==> config.mk <==
export PLATFORM = ihp-sg13g2
export DESIGN_NAME = inst_fetch_unit
export DESIGN_NICKNAME = d
export VERILOG_FILES = /design/src/rtl/cpu_pkg.sv /design/src/rtl/fetch_queue.sv /design/src/rtl/inst_fetch_unit.sv
export SDC_FILE = /design/constraint.sdc
export NUM_CORES = 1
export LEC_CHECK = 0
export ABC_AREA = 1
export BUFFER_PORTS_ARGS = -buffer_cell sg13g2_buf_2
export CAP_MARGIN = 20
export CORE_UTILIZATION = 50
export CTS_BUF_LIST = sg13g2_buf_8
export CTS_CLUSTER_SIZE = 4
export DETAILED_ROUTE_END_ITERATION = 8
export PLACE_DENSITY = 0.71
export SLEW_MARGIN = 20
export SYNTH_ARGS = -nofsm -noshare
export SYNTH_HDL_FRONTEND = slang
export SYNTH_SLANG_ARGS = --single-unit
==> constraint.sdc <==
create_clock -name clk_i -period 3.2 [get_ports clk_i]
set_input_delay 0.64 -clock clk_i [delete_from_list [all_inputs] [get_ports clk_i]]
set_output_delay 0.64 -clock clk_i [all_outputs]
set_load 0.01 [all_outputs]
==> src/rtl/cpu_pkg.sv <==
// Shared CPU types and constants used by the fetch stage
// and its prefetch queue.
package cpu_pkg;

   localparam logic [31:0] NOP_INST = 32'h0;
   localparam logic [31:0] PC_STEP  = 32'd4;

   typedef enum logic [1:0] {
      IDLE,
      BUSY,
      DROP
   } fetch_state_e;

   typedef struct packed {
      logic [31:0] inst;
      logic [31:0] pc4;
   } fq_entry_t;

endpackage

==> src/rtl/fetch_queue.sv <==
// Prefetch FIFO holding {inst, pc4} pairs between
// instruction memory and decode.
module fetch_queue
   import cpu_pkg::*;
#(
   parameter int unsigned DEPTH = 4,
   localparam int unsigned AW = $clog2(DEPTH),
   localparam int unsigned CW = AW + 1
) (
   input  logic          clk_i,
   input  logic          rst_i,
   input  logic          push,
   input  logic          pop,
   input  logic          flush,
   input  fq_entry_t     wdata,
   output logic [CW-1:0] count,
   output fq_entry_t     head
);

   fq_entry_t     mem [DEPTH];
   logic [AW-1:0] wr_ptr;
   logic [AW-1:0] rd_ptr;

   always_ff @(posedge clk_i) begin
      if (rst_i || flush) begin
         wr_ptr <= '0;
         rd_ptr <= '0;
         count  <= '0;
      end else begin
         if (push) wr_ptr <= wr_ptr + AW'(1);
         if (pop)  rd_ptr <= rd_ptr + AW'(1);
         count <= count + CW'(push) - CW'(pop);
      end
   end

   // Storage needs no reset; head is only used when count != 0.
   always_ff @(posedge clk_i) begin
      if (push && !flush) mem[wr_ptr] <= wdata;
   end

   assign head = mem[rd_ptr];

endmodule

==> src/rtl/inst_fetch_unit.sv <==
// Fetch stage: owns the fetch PC, runs the imem req/ack
// handshake and feeds decode from a prefetch queue.
module inst_fetch_unit
   import cpu_pkg::*;
#(
   parameter int unsigned DEPTH    = 4,
   parameter logic [31:0] RESET_PC = 32'h0000_0000
) (
   input  logic        clk_i,
   input  logic        rst_i,
   output logic        imem_req_o,
   output logic [31:0] imem_addr_o,
   input  logic        imem_ack_i,
   input  logic [31:0] imem_data_i,
   input  logic        stall_i,
   input  logic        redirect_i,
   input  logic [31:0] redirect_pc_i,
   output logic        valid_o,
   output logic [31:0] inst_o,
   output logic [31:0] pc4_o
);

   localparam int unsigned CW = $clog2(DEPTH) + 1;

   fetch_state_e  state_q, state_d;
   logic [31:0]   pc_q, pc_d;
   logic [31:0]   addr_q, addr_d;
   logic [31:0]   addr_inc;
   logic          req_q;
   logic [CW-1:0] count;
   logic [CW:0]   cnt_next;
   logic          valid;
   logic          push;
   logic          pop;
   logic          space;
   fq_entry_t     wdata;
   fq_entry_t     head;

   assign addr_inc = addr_q + PC_STEP;
   assign valid    = (count != '0);
   assign pop      = valid & ~stall_i & ~redirect_i;
   assign push     = (state_q == BUSY) & imem_ack_i & ~redirect_i;
   assign wdata    = '{inst: imem_data_i, pc4: addr_inc};

   // Occupancy after this cycle's flush/pop/push settles.
   always_comb begin
      cnt_next = '0;
      if (!redirect_i) begin
         cnt_next = (CW+1)'(count) + (CW+1)'(push)
                  - (CW+1)'(pop);
      end
   end

   assign space = (cnt_next < (CW+1)'(DEPTH));

   always_comb begin
      state_d = state_q;
      pc_d    = pc_q;
      addr_d  = addr_q;
      unique case (state_q)
         IDLE: begin
            if (redirect_i) begin
               pc_d = redirect_pc_i;
            end else if (space) begin
               state_d = BUSY;
               addr_d  = pc_q;
            end
         end
         BUSY: begin
            if (redirect_i) begin
               pc_d    = redirect_pc_i;
               state_d = imem_ack_i ? IDLE : DROP;
            end else if (imem_ack_i) begin
               pc_d = addr_inc;
               if (space) begin
                  addr_d = addr_inc;
               end else begin
                  state_d = IDLE;
               end
            end
         end
         DROP: begin
            if (redirect_i) pc_d = redirect_pc_i;
            if (imem_ack_i) state_d = IDLE;
         end
         default: state_d = IDLE;
      endcase
   end

   always_ff @(posedge clk_i) begin
      if (rst_i) begin
         state_q <= IDLE;
         pc_q    <= RESET_PC;
         addr_q  <= RESET_PC;
         req_q   <= 1'b0;
      end else begin
         state_q <= state_d;
         pc_q    <= pc_d;
         addr_q  <= addr_d;
         req_q   <= (state_d != IDLE);
      end
   end

   fetch_queue #(
      .DEPTH (DEPTH)
   ) u_queue (
      .clk_i (clk_i),
      .rst_i (rst_i),
      .push  (push),
      .pop   (pop),
      .flush (redirect_i),
      .wdata (wdata),
      .count (count),
      .head  (head)
   );

   assign imem_req_o  = req_q;
   assign imem_addr_o = addr_q;
   assign valid_o     = valid;
   assign inst_o      = valid ? head.inst : NOP_INST;
   assign pc4_o       = valid ? head.pc4 : 32'h0;

endmodule

==> metrics.md, run 1 <==
| Metric | Value |
|---|---|
| Status | complete, but fails checks |
| Failing checks | max-fanout violations |
| TAP cells | 0 |
| Metal3 WL | 26200 um |
| Die extent in y | 277 um |
| Routed wl Metal4 | 1340 um |
| Ys Warns | 1 |
| Clk sinks | 332 |
| Pleak | 1.52 uW |
| Worst clock skew | 0.00842 ns |
| Die width | 277 um |
| Final setup fails | 0 |
| Worst Reg-to-Reg Cells | 15 |
| NumNets Final | 2637 |
| Uppermost layer routed | Metal4 |
| Share of layout cells above drive strength 1 | 11.2% |
| Pin count of the biggest net entering global routing | 17 |
| Design area | 36200 um^2 |
| Post-Syn Instances | 1914 |
| Wl on Metal2 | 30300 um |
| Routed Antenna Nets | 0 |
| Worst path arrival time | 3.15 ns |
| Residual DRC | 0 |
| FF+latch count, synth | 332 |
| Area Overhead vs Synth | 23.8% |
| Setup TNS | 0 ns |
| Post-detail-place hpwl | 44300 um |
| Period Utilization, post-route | 92.0% |
| Hold Path Class | flop to flop |
| Worst-path cell chain | nand3_1 -> nor3_2 -> nand4_1 -> nor3_2 -> nand4_1 -> nor3_2 -> nand4_1 -> buf_2 -> nor3_2 -> nand4_1 -> nor3_2 -> nand2_1 -> xnor2_1 -> nand2_1 -> a21oi_1 |
| Multi-input gate area | 10900 um^2 |
| Starting Density | 50.9% |
| Slowest cell delay on critical path | 0.26 ns |
| Critical Path RT | 3.40 ns |
| Top-count cell post-synth | a21oi_1 |
| Final wirelength | 57900 um |
| Commonest register cell after synthesis | dfrbpq_1 |
| Initial antenna violation count | 0 |
| Die area | 76700 um^2 |
| Final hold violations | 0 |
| Ports | 167 |
| Post-Syn Area | 29300 um^2 |
| FILL cells | 3015 |
| Total GRT Usage | 9.77% |
| Slowest CP cell | dfrbpq_1 |
| Crit start category | flop |
| Iteration-0 DRC Markers | 585 |
| Post-synthesis cell type count | 26 |
| Top cell type by total area after synthesis | dfrbpq_1 |
| Max_cap viols | 0 |
| CP most frequent cell | nor3_2 |
| Total gr overflow | 0 |
| VDD IR-drop max | 10400 uV |
| CTS tree | built |
| Synth area leaders | dfrbpq_1, a21oi_1, o21ai_1, nand2_1, nand2b_1 |
| PwrDens | 292 nW/um^2 |
| Root buffer cell | buf_8 |
| Routed len/inst | 22.4 um |
| Critical path class | flop to flop |
| IO Port Bufs | 166 |
| Share of the yosys chip area belonging to registers | 55.6% |
| Rows | 63 |
| FMAX | 0.339 GHz |
| Worst slew pin tran | 0.356 ns |
| Register Area | 16300 um^2 |
| Fin. max-slew vios | 0 |
| Vias in the first global route | 14.4k |
| Post-CTS sizing | 0 |
| H-tree lvl count | 4 |
| Core Area | 57500 um^2 |
| Via/cell ratio | 5.52 |
| # diodes | 0 |
| Placer congestion estimate | 0.517 |
| Period minus WS final | 2.95 ns |
| Crit. End Element | flop |
| Crit Path Max Fanout | 7 |
| Via count | 14.2k |
| Global-route wire length before repair | 91000 um |
| Placement Cell Area | 33500 um^2 |
| Post-synth top area share | 55.6% |
| Drt first pass iters | 5 |
| Clk slew on worst S/H paths | 0.03 ns |
| TritonCTS Buffers | 100 |
| Clk buf depth | 3 |
| Hold Path Depth | 2 |
| Max-fanout violation count | 1 |
| Syn Area/Cell | 15.3 um^2 |
| Slew headroom | 85.8% |
| Synth top cells by count | a21oi_1, dfrbpq_1, o21ai_1, nand2_1, inv_1 |
| Worst-Skew Late Latency | 0.34 ns |
| CTS Hold Bufs | 0 |
-- power breakdown --
group / internal [uW] / switching, uW
Combinational: 252 / 375
Clock: 2570 / 1310
Sequential: 5970 / 102
Total: 8800 / 1790
-- layout by cell type (no fill, tap or decap) --
master / instances
a22oi_1: 1
buf_8: 113
buf_2: 168
a21oi_2: 1
nand4_1: 5
mux2_1: 6
nand2_1: 252
nor2_1: 131
inv_2: 1
and2_1: 1
inv_1: 183
buf_1: 194
nor3_2: 5
xnor2_1: 5
a221oi_1: 14
nand2_2: 2
nand2b_1: 122
nor3_1: 7
o21ai_1: 274
nand3_1: 73
xor2_1: 6
a21oi_1: 349
nor2b_1: 1
dfrbpq_1: 332
tiehi: 332
and3_1: 1
-- logic make-up after synthesis --
logic type / synth area share [%]
multiplexers: 0.372
XOR/XNOR: 0.546
flip-flops: 55.6
buffers and inverters: 6.99
AND/OR/NAND/NOR: 16.4
other: 0.0248
AO/OA/AOI/OAI: 20.1
-- worst max-delay path, delay by kind of cell (launching register included) --
family	cells	cell delay [ns]
compound gates	1	0.08
simple gates	12	2.17
buf+inv	1	0.12
flops	1	0.26
xor+xnor	1	0.19
-- repair_timing --
action	4_1_cts	5_1_grt
hold endpoints to repair	0	0
setup buffers	0	2
endpoints found under the setup margin	0	17
-- state kept, by name (all words and copies together) (netlist names), named ones only --
| register | cells |
|---|---|
| u_queue.rd_ptr | 2 |
| u_queue.mem | 256 |
| u_queue.wr_ptr | 2 |
| pc_q | 32 |
| imem_req_o | 1 |
| u_queue.count | 3 |
| imem_addr_o | 32 |
| state_q | 2 |
-- cell type report --
cell class / count / share of cell area (%)
Multi-Input combinational cell: 1256 / 30.2
Tie cell: 332 / 6.65
Sequential cell: 332 / 44.9
Timing Repair Buffer: 362 / 8.09
Inverter: 184 / 2.77
Clock buffer: 113 / 7.36
-- path summary, 6_finish.rpt --
path                      start            endpoint  slack, ns
min reg2reg  u_queue.mem[1][39]  u_queue.mem[1][39]       0.29
max              imem_addr_o[2]     imem_addr_o[30]       0.25
min          u_queue.mem[1][39]  u_queue.mem[1][39]       0.29
max reg2reg      imem_addr_o[2]     imem_addr_o[30]       0.25
-- metal layers --
metal	vias up	track usage [%]
Metal5	-	0
Metal3	245	16.3
Metal4	0	0.169
Metal1	7589	-
Metal2	6399	23.3
-- through the flow --
| step | cells | setup WS, ns | hold WS (ns) | utilization [%] | total power, uW |
|---|---|---|---|---|---|
| after floorplan | 2245 | 0.819 | 0.266 | - | 6520 |
| after global placement | 2464 | 0.398 | 0.275 | 58.3 | 6710 |
| after detailed placement | 2464 | 0.237 | 0.279 | 58.3 | 6730 |
| after CTS | 2577 | 0.220 | 0.287 | 63.0 | 10600 |
| after global routing | 2579 | -0.00304 | 0.295 | 63.0 | 10900 |
| final | 2579 | 0.254 | 0.285 | 63.0 | 10600 |
Power figures use the tool's default switching activity.
==> inputs of run 2 (changes only) <==
- REMOVE_ABC_BUFFERS: default -> 1
==> run 2 against run 1 <==
Effect of this change:
- the run still ends with max-fanout violations unresolved
- first-iteration DRC count grew 33%
- maximum frequency grew 0.43%
- setup slack gained 0.013 ns
- hold slack is essentially flat
- clock skew grew 0.0061 ns
- die area is the same
- sequential share of layout area shrank 0.12 points
- clock power is essentially flat
- cell count grew 0.23%
- combinational power grew 1%
- clock-buffer cell count is the same
- sequential power is essentially flat
==> metrics.md, run 2 (synthesis results as in run 1) <==
| Metric | Value |
|---|---|
| Status | complete, but fails checks (unchanged) |
| Failing checks | max-fanout violations (unchanged) |
| Commonest non-fill, non-tap cell in the layout | a21oi_1 (unchanged) |
| VDD IR-drop max | 7870 uV (was 10400 uV) |
| Hold Path Class | flop to flop (unchanged) |
| Fin util | 63.2% (was 63.0%) |
| Drt first pass iters | 4 (was 5) |
| Routed Antenna Nets | 0 (unchanged) |
| Clk slew on worst S/H paths | 0.03 ns (about the same) |
| Via/cell ratio | 5.58 (was 5.52) |
| Iteration-0 DRC Markers | 778 (was 585) |
| CTS Hold Bufs | 0 (unchanged) |
| Rows | 63 (unchanged) |
| Area Overhead vs Synth | 24.1% (was 23.8%) |
| Pin count of the biggest net entering global routing | 17 (unchanged) |
| Total gr overflow | 0 (unchanged) |
| FMAX | 0.341 GHz (was 0.339 GHz) |
| Final worst setup slack | 0.267 ns (was 0.254 ns) |
| Final setup fails | 0 (unchanged) |
| Starting Density | 50.9% (unchanged) |
| Setup TNS | 0 ns (unchanged) |
| Max_cap viols | 0 (unchanged) |
| Routed len/inst | 23.9 um (was 22.4 um) |
| Fin. max-slew vios | 0 (unchanged) |
| Share of layout cells above drive strength 1 | 11.6% (was 11.2%) |
| # diodes | 0 (unchanged) |
| CTS tree | built (unchanged) |
| Period minus WS final | 2.93 ns (was 2.95 ns) |
| Post-CTS sizing | 0 (unchanged) |
| Worst path arrival time | 3.14 ns (was 3.15 ns) |
| H-tree lvl count | 4 (unchanged) |
| RSZ-0062 raised after global routing | no |
| Placer congestion estimate | 0.528 (was 0.517) |
| Via count | 14.4k (was 14.2k) |
| PwrDens | 292 nW/um^2 (about the same) |
| Most frequent cells in the layout | a21oi_1, dfrbpq_1, tiehi (unchanged) |
| Vias in the first global route | 14.5k (was 14.4k) |
| TritonCTS Buffers | 100 (unchanged) |
| NumNets Final | 2643 (was 2637) |
| Root buffer cell | buf_8 (unchanged) |
| Die width | 277 um (unchanged) |
| Max-fanout violation count | 1 (unchanged) |
| Residual DRC | 0 (unchanged) |
| Setup fix buffers added after clock tree synthesis | 0 (unchanged) |
| Global-route wire length before repair | 95500 um (was 91000 um) |
| Slew headroom | 85.1% (was 85.8%) |
| Hold Slack | 0.286 ns (was 0.285 ns) |
| Largest register FFs | 256 (unchanged) |
| Clk buf depth | 3 (unchanged) |
| Initial antenna violation count | 0 (unchanged) |
| Ports | 167 (unchanged) |
| Worst slew pin tran | 0.373 ns (was 0.356 ns) |
| Crit start category | flop (unchanged) |
| Critical path class | flop to flop (unchanged) |
| Pleak | 1.51 uW (was 1.52 uW) |
| Final hold violations | 0 (unchanged) |
| Crit. End Element | flop (unchanged) |
| Total GRT Usage | 10.4% (was 9.77%) |
| TAP cells | 0 (unchanged) |
| Post-detail-place hpwl | 46900 um (was 44300 um) |
| Final wirelength | 61700 um (was 57900 um) |
| IO Port Bufs | 166 (unchanged) |
| Power Total | 10600 uW (about the same) |
| Die area | 76700 um^2 (unchanged) |
| Pre-CTS setup slack | 0.167 ns (was 0.237 ns) |
| Period Utilization, post-route | 91.7% (was 92.0%) |
| Worst clock skew | 0.0146 ns (was 0.00842 ns) |
| Die extent in y | 277 um (unchanged) |
| Worst-Skew Late Latency | 0.34 ns (about the same) |
| Critical Path RT | 3.40 ns (about the same) |
| Core Area | 57500 um^2 (unchanged) |
| Largest register by flop count | u_queue.mem (unchanged) |
| Clk sinks | 332 (unchanged) |
| FILL cells | 3053 (was 3015) |
| Crit Path Max Fanout | 6 (was 7) |
run 2: changes by cell type in the layout (fill, tap and decap cells not counted), sizes merged:
cell  before  now
buf      475  481
run 2: critical path, cell delays in order (launching register included):
cell and delay (ns):
dfrbpq_1 0.24, nand3_1 0.22, nor3_2 0.22, nand4_1 0.26, nor3_2 0.21, nand4_1 0.17
buf_4 0.12, nor3_2 0.12, nand4_1 0.22, nor3_2 0.15, nand4_1 0.16, buf_4 0.12
nor3_2 0.14, nand2_1 0.11, xnor2_1 0.17, inv_2 0.08, a21oi_1 0.08
run 2: area by class of cell:
cell class | instances | area, um^2 | area share [%]
Tie cell | 332 | 2410 | 6.63
Timing Repair Buffer | 368 | 3030 | 8.34
Clock buffer | 113 | 2670 | 7.34
Sequential cell | 332 | 16300 | 44.8
Inverter | 184 | 1000 | 2.76
Multi-Input combinational cell | 1256 | 10900 | 30.1
run 2: through the flow:
stage               cells  area [um^2]
finish               2585        36300
global route         2585        36300
CTS                  2581        36300
detailed placement   2468        33600
global placement     2467        33600
floorplan            2104        30600
run 2: routing by layer:
metal,routed length (um),part of all wire (%),global-route usage [%],vias to the layer above
Metal1,-,-,-,7600
Metal2,32600,53,25.6,6541
Metal3,27300,44,16.7,292
Metal4,1840,3.0,0.281,4
Metal5,7,0.011,0,-
run 2: power breakdown:
part / internal (uW) / switching [uW]
clock: 2570 / 1320
combinational: 253 / 383
sequential: 5970 / 103
total: 8800 / 1810
run 2: worst paths after layout:
check                           from            endpoint  slack (ns)  cells past startpoint
setup reg to reg      imem_addr_o[2]  u_queue.mem[2][30]        0.27                     16
hold / removal    u_queue.mem[0][45]  u_queue.mem[0][45]        0.29                      2
hold reg to reg   u_queue.mem[0][45]  u_queue.mem[0][45]        0.29                      2
setup / recovery      imem_addr_o[2]  u_queue.mem[2][30]        0.27                     16
